==> src/rtl/calc2_pkg.sv <==
// Shared widths, command/response codes and issuer FSM states for the calc2 port logic.
package calc2_pkg;

  localparam int CMD_W       = 4;
  localparam int DATA_W      = 32;
  localparam int TAG_W       = 2;
  localparam int TIMEOUT_DEF = 64;

  typedef enum logic [CMD_W-1:0] {
    CMD_NOP = 4'd0,
    CMD_ADD = 4'd1,
    CMD_SUB = 4'd2,
    CMD_SHL = 4'd5,
    CMD_SHR = 4'd6
  } cmd_e;

  typedef enum logic [1:0] {
    RESP_NONE    = 2'd0,
    RESP_OK      = 2'd1,
    RESP_OVF_INV = 2'd2,
    RESP_ERR     = 2'd3
  } resp_e;

  typedef enum logic [1:0] {
    ST_IDLE  = 2'd0,
    ST_SEND1 = 2'd1,
    ST_SEND2 = 2'd2
  } issue_state_e;

endpackage

==> src/rtl/calc2_tag_tracker.sv <==
// Outstanding-tag bookkeeping: busy mask, per-tag age timers, lowest-free
// allocation, response matching and timeout arbitration.
module calc2_tag_tracker #(
  parameter int TAG_W   = calc2_pkg::TAG_W,
  parameter int TIMEOUT = calc2_pkg::TIMEOUT_DEF
) (
  input  logic             clk,
  input  logic             reset,
  input  logic             alloc_en,
  input  logic             resp_valid,
  input  logic [TAG_W-1:0] resp_tag,
  output logic [TAG_W-1:0] alloc_tag,
  output logic             resp_hit,
  output logic             free_next,
  output logic             timeout_valid,
  output logic [TAG_W-1:0] timeout_tag,
  output logic [TAG_W:0]   outstanding
);

  localparam int NUM_TAGS = 2 ** TAG_W;
  localparam int TMR_W    = $clog2(TIMEOUT + 1);
  localparam logic [TMR_W-1:0] TMR_MAX = TMR_W'(TIMEOUT);

  logic [NUM_TAGS-1:0] busy_q, busy_d;
  logic [TMR_W-1:0]    timer_q [NUM_TAGS];
  logic [TMR_W-1:0]    timer_d [NUM_TAGS];
  logic                timeout_valid_q, timeout_valid_d;
  logic [TAG_W-1:0]    timeout_tag_q, timeout_tag_d;

  // Lowest-index free tag and response match, both from the registered busy mask.
  always_comb begin
    // NOTE: every combinational output gets a default first so no path leaves it unassigned (no latch).
    alloc_tag = '0;
    for (int i = NUM_TAGS - 1; i >= 0; i--) begin
      if (!busy_q[i]) alloc_tag = TAG_W'(i);
    end
    resp_hit = resp_valid && busy_q[resp_tag];
  end

  // Pick the lowest expired tag not rescued by a response this cycle; others hold at TIMEOUT.
  always_comb begin
    timeout_valid_d = 1'b0;
    timeout_tag_d   = '0;
    for (int i = NUM_TAGS - 1; i >= 0; i--) begin
      if (busy_q[i] && (timer_q[i] == TMR_MAX) &&
          !(resp_valid && (resp_tag == TAG_W'(i)))) begin
        timeout_valid_d = 1'b1;
        timeout_tag_d   = TAG_W'(i);
      end
    end
  end

  // Next busy mask and timers: age, free on response/timeout, claim on allocation.
  always_comb begin
    for (int i = 0; i < NUM_TAGS; i++) begin
      busy_d[i]  = busy_q[i];
      timer_d[i] = timer_q[i];
      if (busy_q[i] && (timer_q[i] != TMR_MAX)) timer_d[i] = timer_q[i] + TMR_W'(1);
      if (resp_hit && (resp_tag == TAG_W'(i))) begin
        busy_d[i]  = 1'b0;
        timer_d[i] = '0;
      end
      if (timeout_valid_d && (timeout_tag_d == TAG_W'(i))) begin
        busy_d[i]  = 1'b0;
        timer_d[i] = '0;
      end
      if (alloc_en && (alloc_tag == TAG_W'(i))) begin
        busy_d[i]  = 1'b1;
        timer_d[i] = '0;
      end
    end
    free_next = ~&busy_d;
  end

  // Popcount of the busy mask, so it moves in step with the mask itself.
  always_comb begin
    outstanding = '0;
    for (int i = 0; i < NUM_TAGS; i++) begin
      outstanding = outstanding + (TAG_W + 1)'(busy_q[i]);
    end
  end

  // Tracker state registers.
  always_ff @(posedge clk) begin
    if (reset) begin
      busy_q          <= '0;
      timeout_valid_q <= 1'b0;
      timeout_tag_q   <= '0;
      // NOTE: the timer array is only NUM_TAGS small registers, not a RAM, so it is reset explicitly.
      for (int i = 0; i < NUM_TAGS; i++) timer_q[i] <= '0;
    end else begin
      busy_q          <= busy_d;
      timeout_valid_q <= timeout_valid_d;
      timeout_tag_q   <= timeout_tag_d;
      timer_q         <= timer_d;
    end
  end

  assign timeout_valid = timeout_valid_q;
  assign timeout_tag   = timeout_tag_q;

endmodule

==> src/rtl/calc2_port_issuer.sv <==
// Request issuer for one calc2 port: accepts whole operations, sends them as
// two request beats under a free tag, and reports completions and errors.
module calc2_port_issuer #(
  parameter int DATA_W  = calc2_pkg::DATA_W,
  parameter int CMD_W   = calc2_pkg::CMD_W,
  parameter int TAG_W   = calc2_pkg::TAG_W,
  parameter int TIMEOUT = calc2_pkg::TIMEOUT_DEF
) (
  input  logic              c_clk,
  input  logic              reset,
  input  logic              op_valid,
  output logic              op_ready,
  input  logic [CMD_W-1:0]  op_cmd,
  input  logic [DATA_W-1:0] op_a,
  input  logic [DATA_W-1:0] op_b,
  output logic [CMD_W-1:0]  req_cmd_in,
  output logic [DATA_W-1:0] req_data_in,
  output logic [TAG_W-1:0]  req_tag_in,
  input  logic [1:0]        out_resp,
  input  logic [DATA_W-1:0] out_data,
  input  logic [TAG_W-1:0]  out_tag,
  output logic              done_valid,
  output logic [1:0]        done_resp,
  output logic [DATA_W-1:0] done_data,
  output logic [TAG_W-1:0]  done_tag,
  output logic              timeout_valid,
  output logic [TAG_W-1:0]  timeout_tag,
  output logic              spurious_err,
  output logic [TAG_W:0]    outstanding
);

  import calc2_pkg::*;

  issue_state_e      state_q, state_d;
  logic              op_ready_q, op_ready_d;
  logic [CMD_W-1:0]  req_cmd_q, req_cmd_d;
  logic [DATA_W-1:0] req_data_q, req_data_d;
  logic [TAG_W-1:0]  req_tag_q, req_tag_d;
  logic [DATA_W-1:0] op_b_q, op_b_d;
  logic [TAG_W-1:0]  tag_q, tag_d;
  logic              done_valid_q, done_valid_d;
  logic [1:0]        done_resp_q, done_resp_d;
  logic [DATA_W-1:0] done_data_q, done_data_d;
  logic [TAG_W-1:0]  done_tag_q, done_tag_d;
  logic              spurious_q, spurious_d;

  logic              accept;
  logic              resp_valid;
  logic              resp_hit;
  logic              free_next;
  logic [TAG_W-1:0]  alloc_tag;

  assign accept     = op_valid && op_ready_q;
  assign resp_valid = (out_resp != RESP_NONE);

  calc2_tag_tracker #(
    .TAG_W   (TAG_W),
    .TIMEOUT (TIMEOUT)
  ) u_tracker (
    .clk           (c_clk),
    .reset         (reset),
    .alloc_en      (accept),
    .resp_valid    (resp_valid),
    .resp_tag      (out_tag),
    .alloc_tag     (alloc_tag),
    .resp_hit      (resp_hit),
    .free_next     (free_next),
    .timeout_valid (timeout_valid),
    .timeout_tag   (timeout_tag),
    .outstanding   (outstanding)
  );

  // FSM next state and next request beat; cmd and A go straight into the first beat,
  // B and the tag are held for the second.
  always_comb begin
    state_d    = state_q;
    req_cmd_d  = '0;
    req_data_d = '0;
    req_tag_d  = '0;
    op_b_d     = op_b_q;
    tag_d      = tag_q;
    case (state_q)
      ST_SEND1: begin
        state_d    = ST_SEND2;
        req_data_d = op_b_q;
        req_tag_d  = tag_q;
      end
      default: state_d = ST_IDLE;
    endcase
    if (accept) begin
      state_d    = ST_SEND1;
      req_cmd_d  = op_cmd;
      req_data_d = op_a;
      req_tag_d  = alloc_tag;
      op_b_d     = op_b;
      tag_d      = alloc_tag;
    end
    // Registered ready: the state and free mask it will see next cycle.
    op_ready_d = ((state_d == ST_IDLE) || (state_d == ST_SEND2)) && free_next;
  end

  // Classify an incoming response as a completion or a spurious tag.
  always_comb begin
    done_valid_d = resp_hit;
    done_resp_d  = resp_hit ? out_resp : 2'd0;
    done_data_d  = resp_hit ? out_data : '0;
    done_tag_d   = resp_hit ? out_tag  : '0;
    spurious_d   = resp_valid && !resp_hit;
  end

  // FSM state and all registered outputs.
  always_ff @(posedge c_clk) begin
    // NOTE: sequential state uses non-blocking assignments so every flop samples pre-edge values.
    if (reset) begin
      state_q      <= ST_IDLE;
      op_ready_q   <= 1'b0;
      req_cmd_q    <= '0;
      req_data_q   <= '0;
      req_tag_q    <= '0;
      op_b_q       <= '0;
      tag_q        <= '0;
      done_valid_q <= 1'b0;
      done_resp_q  <= '0;
      done_data_q  <= '0;
      done_tag_q   <= '0;
      spurious_q   <= 1'b0;
    end else begin
      state_q      <= state_d;
      op_ready_q   <= op_ready_d;
      req_cmd_q    <= req_cmd_d;
      req_data_q   <= req_data_d;
      req_tag_q    <= req_tag_d;
      op_b_q       <= op_b_d;
      tag_q        <= tag_d;
      done_valid_q <= done_valid_d;
      done_resp_q  <= done_resp_d;
      done_data_q  <= done_data_d;
      done_tag_q   <= done_tag_d;
      spurious_q   <= spurious_d;
    end
  end

  assign op_ready     = op_ready_q;
  assign req_cmd_in   = req_cmd_q;
  assign req_data_in  = req_data_q;
  assign req_tag_in   = req_tag_q;
  assign done_valid   = done_valid_q;
  assign done_resp    = done_resp_q;
  assign done_data    = done_data_q;
  assign done_tag     = done_tag_q;
  assign spurious_err = spurious_q;

endmodule

==> config.mk <==
export PLATFORM = ihp-sg13g2
export DESIGN_NAME = calc2_port_issuer
export DESIGN_NICKNAME = d
export VERILOG_FILES = /design/src/rtl/calc2_pkg.sv /design/src/rtl/calc2_tag_tracker.sv /design/src/rtl/calc2_port_issuer.sv
export SDC_FILE = /design/constraint.sdc
export NUM_CORES = 1
export LEC_CHECK = 0
export BUFFER_PORTS_ARGS = -buffer_cell sg13g2_buf_1
export CORE_ASPECT_RATIO = 1.4
export CORE_UTILIZATION = 45
export DETAILED_ROUTE_END_ITERATION = 10
export GPL_ROUTABILITY_DRIVEN = 1
export PLACE_DENSITY = 0.7
export SLEW_MARGIN = 25
export SYNTH_ARGS = -nofsm -noshare
export SYNTH_HDL_FRONTEND = slang
export SYNTH_SLANG_ARGS = --single-unit
export TNS_END_PERCENT = 1
==> constraint.sdc <==
create_clock -name c_clk -period 1.36 [get_ports c_clk]
set_input_delay 0.272 -clock c_clk [delete_from_list [all_inputs] [get_ports c_clk]]
set_output_delay 0.272 -clock c_clk [all_outputs]
set_load 0.01 [all_outputs]
==> flow_summary_export.csv, run 1 <==
group,metric,value,unit
clock_tree,root_buffer,"buf_8",
worst_setup_path,ff2ff_path_depth,8,
power,p_comb_share,3.1,%
die,rows,49,
power,irDropWorstVdd,32.1,mV
logic_synthesis,syn_area,0.0113,mm²
timing,rsz0062_at_grt,"true",
grt,grt_max_degree,17,
grt,overflow,0,
worst_setup_path,ff2ff_setup_slack,100,ps
logic_synthesis,synth_common_cells,"dfrbpq_1, nand2_1, inv_1, a21oi_1, and2_1",
logic_synthesis,yosys_register_bits,148,
power,p_leak,665,nW
die,ios,190,
drt,wl_metal4,294,µm
cells_and_area,syn_to_final_growth,37.5,%
hold_path,hold_class,"input pin to flip-flop",
timing,layout_min_cycle_time,1350,ps
hold_path,min-delay-start,"out_data[19]",
placed_design,dpl_cell_area,0.0139,mm²
status,violations,"max-fanout violations",
power,internal-power,0.00965,W
clock_tree,cts_tree,"done",
clock_tree,cts_buffer_depth,3,
drt,detail-route-antenna-nets,0,
cells_and_area,finalNonFillerCells,1010,
timing,hold_slack,51.3,ps
cells_and_area,drive_gt1_share,9.31,%
logic_synthesis,yosysWarnings,1,
logic_synthesis,synth_top_area_share,64.1,%
drt,wl_metal2,13.1,mm
placed_design,io_buffers,189,
timing,period_share,99.0,%
logic_synthesis,seq_area_frac_synth,64.1,%
grt,gr-usage-all-layers,8.08,%
power,seqPwrFrac,52.9,%
timing,max_slew_margin,89.7,%
drt,dr.pass1.iters,5,
worst_setup_path,crit_chain,"buf_1 > nor2_1 > a21o_1 > a221oi_1 > buf_2",
worst_setup_path,start_kind,"flip-flop",
job,max-cap-violations,0,
power,swShare,15.4,%
cells_and_area,stdcell_area,0.0155,mm²
worst_setup_path,cp_top_family,"compound AO/OA/AOI/OAI gates",
worst_setup_path,r2r-start,"u_tracker.timer_q[22]",
timing,timing.fmax,0.743,GHz
drt,drc,0,
worst_setup_path,critPathBufInv,2,
clock_tree,htreeDepth,5,
logic_synthesis,synthDistinctLibCells,40,
grt,antenna_found_initial,0,
timing,hold_viol_final,0,
logic_synthesis,synthTopCellsByArea,"dfrbpq_1, nand2_1, a22oi_1",
worst_setup_path,worstSetupPathType,"flip-flop to output port",
clock_tree,clk_latency,360,ps
clock_tree,hold_buffers,0,
power,switchingPower,0.00175,W
cells_and_area,antennaDiodeCount,0,
worst_setup_path,crit_path_max_fanout,6,
cells_and_area,nFillCells,1265,
worst_setup_path,cp.required,1090,ps
die,core-area,0.0247,mm²
worst_setup_path,r2r_end,"u_tracker.timer_q[19]",
placed_design,globalplace.congestion,0.517,
timing,slew_viol_final,0,
timing,final-setup-viol-count,0,
power,p_per_area,734,mW/mm²
grt,grt_first_pass_wirelength,33.9,mm
logic_synthesis,yosysMostFrequentCell,"dfrbpq_1",
clock_tree,path_clk_slew,30,ps
timing,worstMarginPinSlew,258,ps
die,nWellTaps,0,
logic_synthesis,synthCells,583,
worst_setup_path,crit_arrival,1070,ps
status,outcome,"finished with violations",
drt,drtIter0Drc,244,
logic_synthesis,avgSynthCellArea,19.4,µm²
placed_design,place_inst,945,
drt,via_per_inst,4.83,
hold_path,holdPathEnd,"done_data[19]",
die,start_util,45.7,%
placed_design,dpl.hpwl,17.3,mm
clock_tree,cts_buffers,49,
cells_and_area,final_core_util,62.9,%
drt,totalWireLength,22.2,mm
clock_tree,clock-sinks,148,
worst_setup_path,cp_num_cells,5,
drt,wl_per_cell,21.9,µm
drt,num_vias,4874,
logic_synthesis,synth_flop_cell,"dfrbpq_1",
timing,drv_fanout,1,
hold_path,hold_depth,2,
timing,clock_skew,4.04,ps
cells_and_area,final_nets,1107,
worst_setup_path,crit_path_max_incr_delay,210,ps
drt,wl_metal3,8.79,mm
die,die_area,0.0376,mm²
die,die_w,169,µm
grt,grt_pass1_vias,4968,
logic_synthesis,synth_top_area_cell,"dfrbpq_1",
power,clock_power_share,44.0,%
die,dieHeight,223,µm
worst_setup_path,critPathCaptureType,"output port",
worst_setup_path,cpMaxStageDelayCell,"dfrbpq_2",
-- cell type report --
class                      instances  area, µm²  area share (%)
clock buffer                      49       1500            9.68
clock inverter                    12       65.3           0.420
inverter                          48        269            1.73
multi-input combinational        350       3390            21.8
sequential                       148       7260            46.7
tie                              148       1070            6.91
timing repair buffer             255       1970            12.7
-- power groups by stage --
stage	clock network (W)	registers [W]	logic [W]
after floorplan	0	0.00608	0.000187
after global placement	0	0.00608	0.000338
after detailed placement	0	0.00608	0.000342
after CTS	0.00509	0.00603	0.000348
after global routing	0.00531	0.00603	0.000398
final	0.00503	0.00603	0.000350
-- worst max path at each step --
stage | slack, ps | end | from
6_report | 10 | outstanding[1] | u_tracker.busy_q[2]
4_1_cts | -30 | outstanding[0] | u_tracker.busy_q[2]
3_3_place_gp | -80 | u_tracker.timer_q[7] | out_tag[0]
3_5_place_dp | -120 | u_tracker.timer_q[7] | out_tag[0]
5_1_grt | -70 | outstanding[1] | u_tracker.busy_q[2]
2_1_floorplan | 190 | op_ready | out_tag[1]
-- stage by stage --
step | total power (W) | setup slack [ps] | setup TNS, ps
after CTS | 0.0115 | -28.5 | -53.1
after floorplan | 0.00627 | 195 | 0
after global placement | 0.00642 | -79.1 | -410
after detailed placement | 0.00642 | -124 | -1290
after global routing | 0.0117 | -66.3 | -130
final | 0.0114 | 14.0 | 0
-- per-layer routing --
metal / share of wire (%) / vias to the layer above / global-route usage [%]
Metal1: - / 2729 / -
Metal2: 59 / 2080 / 22.0
Metal3: 40 / 63 / 11.6
Metal4: 1.3 / 2 / 0
Metal5: 0.027 / - / 0
-- placed cells by master (no fill, tap or decap), types with 3 or more instances in the layout --
cell        n
a21oi_1    44
a21oi_2     4
a221oi_1    3
a22oi_1    38
and2_1     42
and3_1      3
buf_1     241
buf_16     16
buf_2       6
buf_8      39
dfrbpq_1  144
dfrbpq_2    4
inv_1      58
nand2_1    82
nand2b_1    5
nand3_1    13
nand3b_1    4
nand4_1     3
nor2_1     34
nor2_2     13
nor2b_1     3
nor3_1      6
nor4_2      3
o21ai_1     5
or2_1       4
tiehi     148
xnor2_1    11
xor2_1     16
-- state kept, by name (all words and copies together), names as in the netlist, 2 cells and up --
signal                 count
state_q                    2
req_tag_in                 2
tag_q                      2
u_tracker.busy_q           4
done_tag                   2
done_data                 32
op_b_q                    32
req_cmd_in                 4
req_data_in               32
u_tracker.timeout_tag      2
done_resp                  2
u_tracker.timer_q         28
-- logic make-up after synthesis --
group	after synthesis	synth area share [%]
AND/OR/NAND/NOR	225	17.4
flip-flops	148	64.1
AO/OA/AOI/OAI	96	8.70
buffers and inverters	84	5.76
XOR/XNOR	27	3.47
multiplexers	2	0.498
other	1	0.0642
-- timing repair --
action	CTS	global route
pin swaps	1	0
resized for setup	7	1
gates cloned	0	0
setup buffers	1	3
setup endpoints to repair	9	3
Note: power is estimated with default switching activity, not from simulation.
==> run 2, diff against run 1 <==
--- a/config.mk
+++ b/config.mk
@@ -10,6 +10,7 @@
 export CORE_UTILIZATION = 45
 export DETAILED_ROUTE_END_ITERATION = 10
 export GPL_ROUTABILITY_DRIVEN = 1
+export HOLD_SLACK_MARGIN = 0.06
 export PLACE_DENSITY = 0.7
 export SLEW_MARGIN = 25
 export SYNTH_ARGS = -nofsm -noshare
==> run 2 against run 1 <==
  * The run still ends with max-fanout violations unresolved
  * Core utilization up 3.1 points
  * Clock skew is 1.4 ps higher
  * Largest power group unchanged
  * Final area grew 4.9%
  * Critical path depth unchanged
  * Fmax hardly changed
==> flow_summary_export.csv, run 2 (synthesized netlist as in run 1, its figures left out) <==
group,metric,value,unit
drt,wl_metal4,738,µm
clock_tree,clk_latency,360,ps
cells_and_area,stdcell_area,0.0163,mm²
clock_tree,cts_buffers,49,
clock_tree,cts_buffer_depth,3,
grt,grt_first_pass_wirelength,36.8,mm
hold_path,hold_class,"input pin to flip-flop",
timing,timing.fmax,0.743,GHz
timing,hold_viol_final,0,
placed_design,dpl_cell_area,0.0139,mm²
cells_and_area,final_nets,1153,
drt,top_layer_used,"Metal4",
grt,antenna_found_initial,0,
power,p_per_area,707,mW/mm²
clock_tree,htreeDepth,5,
worst_setup_path,crit_chain,"buf_1 > nor2_1 > a21o_1 > a221oi_1 > buf_2",
timing,hold_slack,78.6,ps
status,violations,"max-fanout violations",
die,die_area,0.0376,mm²
worst_setup_path,worstSetupPathType,"flip-flop to output port",
clock_tree,root_buffer,"buf_8",
drt,wl_metal3,9.18,mm
power,irDropWorstVdd,37.1,mV
timing,slew_viol_final,0,
drt,wl_metal2,14.5,mm
cells_and_area,syn_to_final_growth,44.2,%
timing,fin_setup_tns,0,ps
drt,dr.pass1.iters,4,
worst_setup_path,critPathCaptureType,"output port",
die,core-area,0.0247,mm²
grt,gr-usage-all-layers,8.85,%
clock_tree,path_clk_slew,30,ps
worst_setup_path,cpMaxStageDelayCell,"dfrbpq_2",
cells_and_area,final_core_util,65.9,%
grt,overflow,0,
grt,grt_pass1_vias,5281,
worst_setup_path,crit_path_max_incr_delay,220,ps
cells_and_area,antennaDiodeCount,0,
placed_design,globalplace.congestion,0.517,
timing,layout_min_cycle_time,1350,ps
timing,final-setup-viol-count,0,
clock_tree,cts_tree,"done",
status,outcome,"finished with violations",
cells_and_area,drive_gt1_share,8.90,%
die,start_util,45.7,%
cells_and_area,mostFrequentLayoutCell,"buf_1",
timing,rsz0062_at_grt,"true",
die,die_w,169,µm
cells_and_area,mostFrequentLayoutCells,"buf_1, tiehi, dfrbpq_1",
drt,wl_per_cell,23.1,µm
job,max-cap-violations,0,
timing,worstMarginPinSlew,257,ps
clock_tree,clock-sinks,148,
worst_setup_path,crit_arrival,1070,ps
worst_setup_path,crit_path_max_fanout,7,
power,total_power,0.0115,W
placed_design,dpl.hpwl,17.3,mm
die,rows,49,
drt,totalWireLength,24.4,mm
timing,clock_skew,5.39,ps
timing,period_share,98.9,%
drt,via_per_inst,4.96,
die,nWellTaps,0,
die,ios,190,
worst_setup_path,start_kind,"flip-flop",
drt,drtIter0Drc,261,
drt,num_vias,5235,
die,dieHeight,223,µm
drt,detail-route-antenna-nets,0,
worst_setup_path,cp.required,1090,ps
power,p_leak,635,nW
placed_design,io_buffers,189,
grt,grt_max_degree,17,
timing,drv_fanout,1,
drt,drc,0,
timing,max_slew_margin,89.7,%
-- run 2: worst max-delay path, delay by kind of cell (launching register included) --
family	cells	cell delay, ps
simple gates	1	50
flops	1	220
compound gates	2	240
buf+inv	2	210
-- run 2: timing repair --
item / 4_1_cts / 5_1_grt
pin swaps: 1 / 0
resized for setup: 7 / 1
setup buffers: 1 / 2
hold buffers: 46 / 1
endpoints found under the setup margin: 9 / 3
endpoints found under the hold margin: 46 / 1
-- run 2: worst paths after layout --
check / startpoint / cells past startpoint / to / slack (ps)
setup / recovery: u_tracker.busy_q[2] / 5 / outstanding[1] / 10
hold / removal: out_data[5] / 2 / done_data[5] / 80
setup reg to reg: u_tracker.timer_q[22] / 8 / u_tracker.timer_q[19] / 100
hold reg to reg: op_b_q[28] / 2 / req_data_in[28] / 290
-- run 2: metal layers --
layer | vias to the layer above | track usage (%)
Metal2 | 2320 | 24.7
Metal1 | 2821 | -
Metal5 | - | 0
Metal3 | 94 | 11.9
Metal4 | 0 | 0.343
-- run 2: per-stage QoR --
stage	cells	worst slack (ps)
detailed placement	945	-124
global route	1056	-69.6
CTS	1053	-28.5
floorplan	730	195
global placement	945	-79.1
finish	1056	14.4
-- run 2: power by group --
| part | total [W] | switching [W] | internal [W] |
|---|---|---|---|
| sequential | 0.00603 | 0.0000239 | 0.00601 |
| clock | 0.00505 | 0.00154 | 0.00351 |
| combinational | 0.000445 | 0.000238 | 0.000207 |
-- run 2: final cells by class --
type	instances	area, µm²
fill	1192	8420
sequential	148	7260
multi-input combinational	350	3390
timing repair buffer	301	2730
clock buffer	49	1500
tie	148	1070
inverter	48	269
clock inverter	12	65.3
==> run 3, diff against run 2 <==
--- a/config.mk
+++ b/config.mk
@@ -6,7 +6,6 @@
 export NUM_CORES = 1
 export LEC_CHECK = 0
 export BUFFER_PORTS_ARGS = -buffer_cell sg13g2_buf_1
-export CORE_ASPECT_RATIO = 1.4
 export CORE_UTILIZATION = 45
 export DETAILED_ROUTE_END_ITERATION = 10
 export GPL_ROUTABILITY_DRIVEN = 1
==> run 3 against run 2 <==
  * The flow still finishes with violations (max-fanout violations)
  * Wire length increased by 2.1%
  * Combinational power rose by 2%
  * Sequential power about the same
  * Worst setup slack improved by 4.6 ps
  * Count of clock-buffer cells in the layout did not move
  * Global-route usage about the same
  * Clock power about the same
  * Critical path type unchanged
  * Highest routed layer unchanged
==> flow_summary_export.csv, run 3 (synthesized netlist as in run 1, its figures left out) <==
group,metric,value,unit
worst_setup_path,cp.required,1090,ps
power,p_per_area,700,mW/mm²
power,seqPwrFrac,52.4,%
worst_setup_path,crit_arrival,1070,ps
cells_and_area,mostFrequentLayoutCell,"buf_1",
timing,drv_fanout,1,
timing,period_share,98.6,%
clock_tree,htreeDepth,5,
cells_and_area,antennaDiodeCount,0,
die,core-area,0.0245,mm²
status,outcome,"finished with violations",
cells_and_area,stdcell_area,0.0164,mm²
drt,num_vias,5199,
power,irDropWorstVdd,7.01,mV
clock_tree,clock-sinks,148,
grt,grt_pass1_vias,5375,
drt,via_per_inst,4.87,
grt,grt_max_degree,17,
power,p_comb_share,4.0,%
drt,top_layer_used,"Metal4",
hold_path,hold_class,"input pin to flip-flop",
clock_tree,clk_latency,370,ps
status,violations,"max-fanout violations",
clock_tree,root_buffer,"buf_8",
clock_tree,cts_buffers,49,
die,ios,190,
drt,wl_metal2,14.8,mm
drt,dr.pass1.iters,4,
drt,detail-route-antenna-nets,0,
power,internal-power,0.00974,W
worst_setup_path,critPathCaptureType,"output port",
drt,wl_metal4,861,µm
power,swShare,15.4,%
cells_and_area,nFillCells,1150,
die,die_area,0.0374,mm²
drt,totalWireLength,24.9,mm
worst_setup_path,crit_path_max_incr_delay,210,ps
placed_design,dpl.hpwl,17.9,mm
timing,timing.fmax,0.746,GHz
drt,drc,0,
worst_setup_path,cpMaxStageDelayCell,"dfrbpq_2",
power,total_power,0.0115,W
power,p_leak,619,nW
cells_and_area,syn_to_final_growth,45.4,%
die,rows,41,
timing,layout_min_cycle_time,1340,ps
placed_design,io_buffers,189,
timing,worstMarginPinSlew,301,ps
timing,fin_setup_tns,0,ps
timing,hold_viol_final,0,
worst_setup_path,worstSetupPathType,"flip-flop to output port",
power,switchingPower,0.00177,W
cells_and_area,multiInputGateArea,0.00341,mm²
grt,overflow,0,
die,nWellTaps,0,
timing,clock_skew,11.2,ps
drt,drtIter0Drc,223,
clock_tree,cts_tree,"done",
timing,slew_viol_final,0,
placed_design,dpl_cell_area,0.0139,mm²
timing,final-setup-viol-count,0,
cells_and_area,regArea,0.00726,mm²
timing,rsz0062_at_grt,"true",
clock_tree,path_clk_slew,30,ps
grt,grt_first_pass_wirelength,37.2,mm
die,die_w,193,µm
die,start_util,46.2,%
timing,max_slew_margin,88.0,%
die,dieHeight,193,µm
worst_setup_path,crit_path_max_fanout,5,
cells_and_area,drive_gt1_share,9.47,%
clock_tree,cts_buffer_depth,3,
grt,gr-usage-all-layers,8.85,%
drt,wl_metal3,9.21,mm
cells_and_area,mostFrequentLayoutCells,"buf_1, tiehi, dfrbpq_1",
grt,antenna_found_initial,0,
worst_setup_path,start_kind,"flip-flop",
job,max-cap-violations,0,
cells_and_area,final_nets,1164,
worst_setup_path,crit_chain,"nand2_2 > a21o_1 > a221oi_1 > buf_2",
placed_design,globalplace.congestion,0.479,
drt,wl_per_cell,23.3,µm
power,clock_power_share,43.6,%
-- run 3: layer usage --
layer / vias to the layer above / global-route usage (%)
Metal2: 2265 / 24.5
Metal3: 103 / 12.0
Metal5: - / 0
Metal4: 0 / 0.238
Metal1: 2831 / -
-- run 3: repair_timing --
item,4_1_cts,5_1_grt
endpoints found under the hold margin,53,1
hold buffers,53,1
setup buffers,3,4
gates resized for setup,9,3
setup endpoints to repair,3,9
pin swaps,1,4
-- run 3: cell type report --
cell class              count  share of cell area (%)
clock buffers              49                    9.15
inverters                  48                    1.63
tie cells                 148                    6.54
multi-input cells         350                    20.8
clock inverters            12                   0.397
repair buffers            312                    17.4
flip-flops and latches    148                    44.2
-- run 3: stage by stage --
stage | hold WS (ps) | setup WS, ps | instances | util (%)
3_3_place_gp | 286 | 40.4 | 945 | 56.8
4_1_cts | 61.9 | -33.5 | 1062 | 66.9
6_report | 80.2 | 19.0 | 1067 | 67.2
3_5_place_dp | 289 | -26.1 | 945 | 56.8
5_1_grt | 63.0 | -78.0 | 1067 | 67.2
2_1_floorplan | 278 | 195 | 730 | -
-- run 3: worst paths after layout --
| check | startpoint | end | slack [ps] | cells after the start |
|---|---|---|---|---|
| hold / removal | op_b[15] | op_b_q[15] | 80 | 3 |
| setup / recovery | u_tracker.busy_q[2] | outstanding[1] | 20 | 4 |
| setup reg to reg | u_tracker.timer_q[14] | u_tracker.timer_q[11] | 80 | 8 |
| hold reg to reg | op_b_q[18] | req_data_in[18] | 290 | 2 |
-- run 3: power by group through the flow --
stage | Clock, W | Combinational (W) | Sequential (W)
floorplan | 0 | 0.000187 | 0.00608
global placement | 0 | 0.000334 | 0.00608
detailed placement | 0 | 0.000340 | 0.00608
CTS | 0.00506 | 0.000441 | 0.00603
global route | 0.00529 | 0.000504 | 0.00604
finish | 0.00502 | 0.000455 | 0.00604
-- run 3: critical path, delay by kind of cell (launching register included) --
kind,cells,cell delay [ps]
AO/OA/AOI/OAI,2,280
buffers and inverters,1,140
AND/OR/NAND/NOR,1,70
flip-flops,1,210
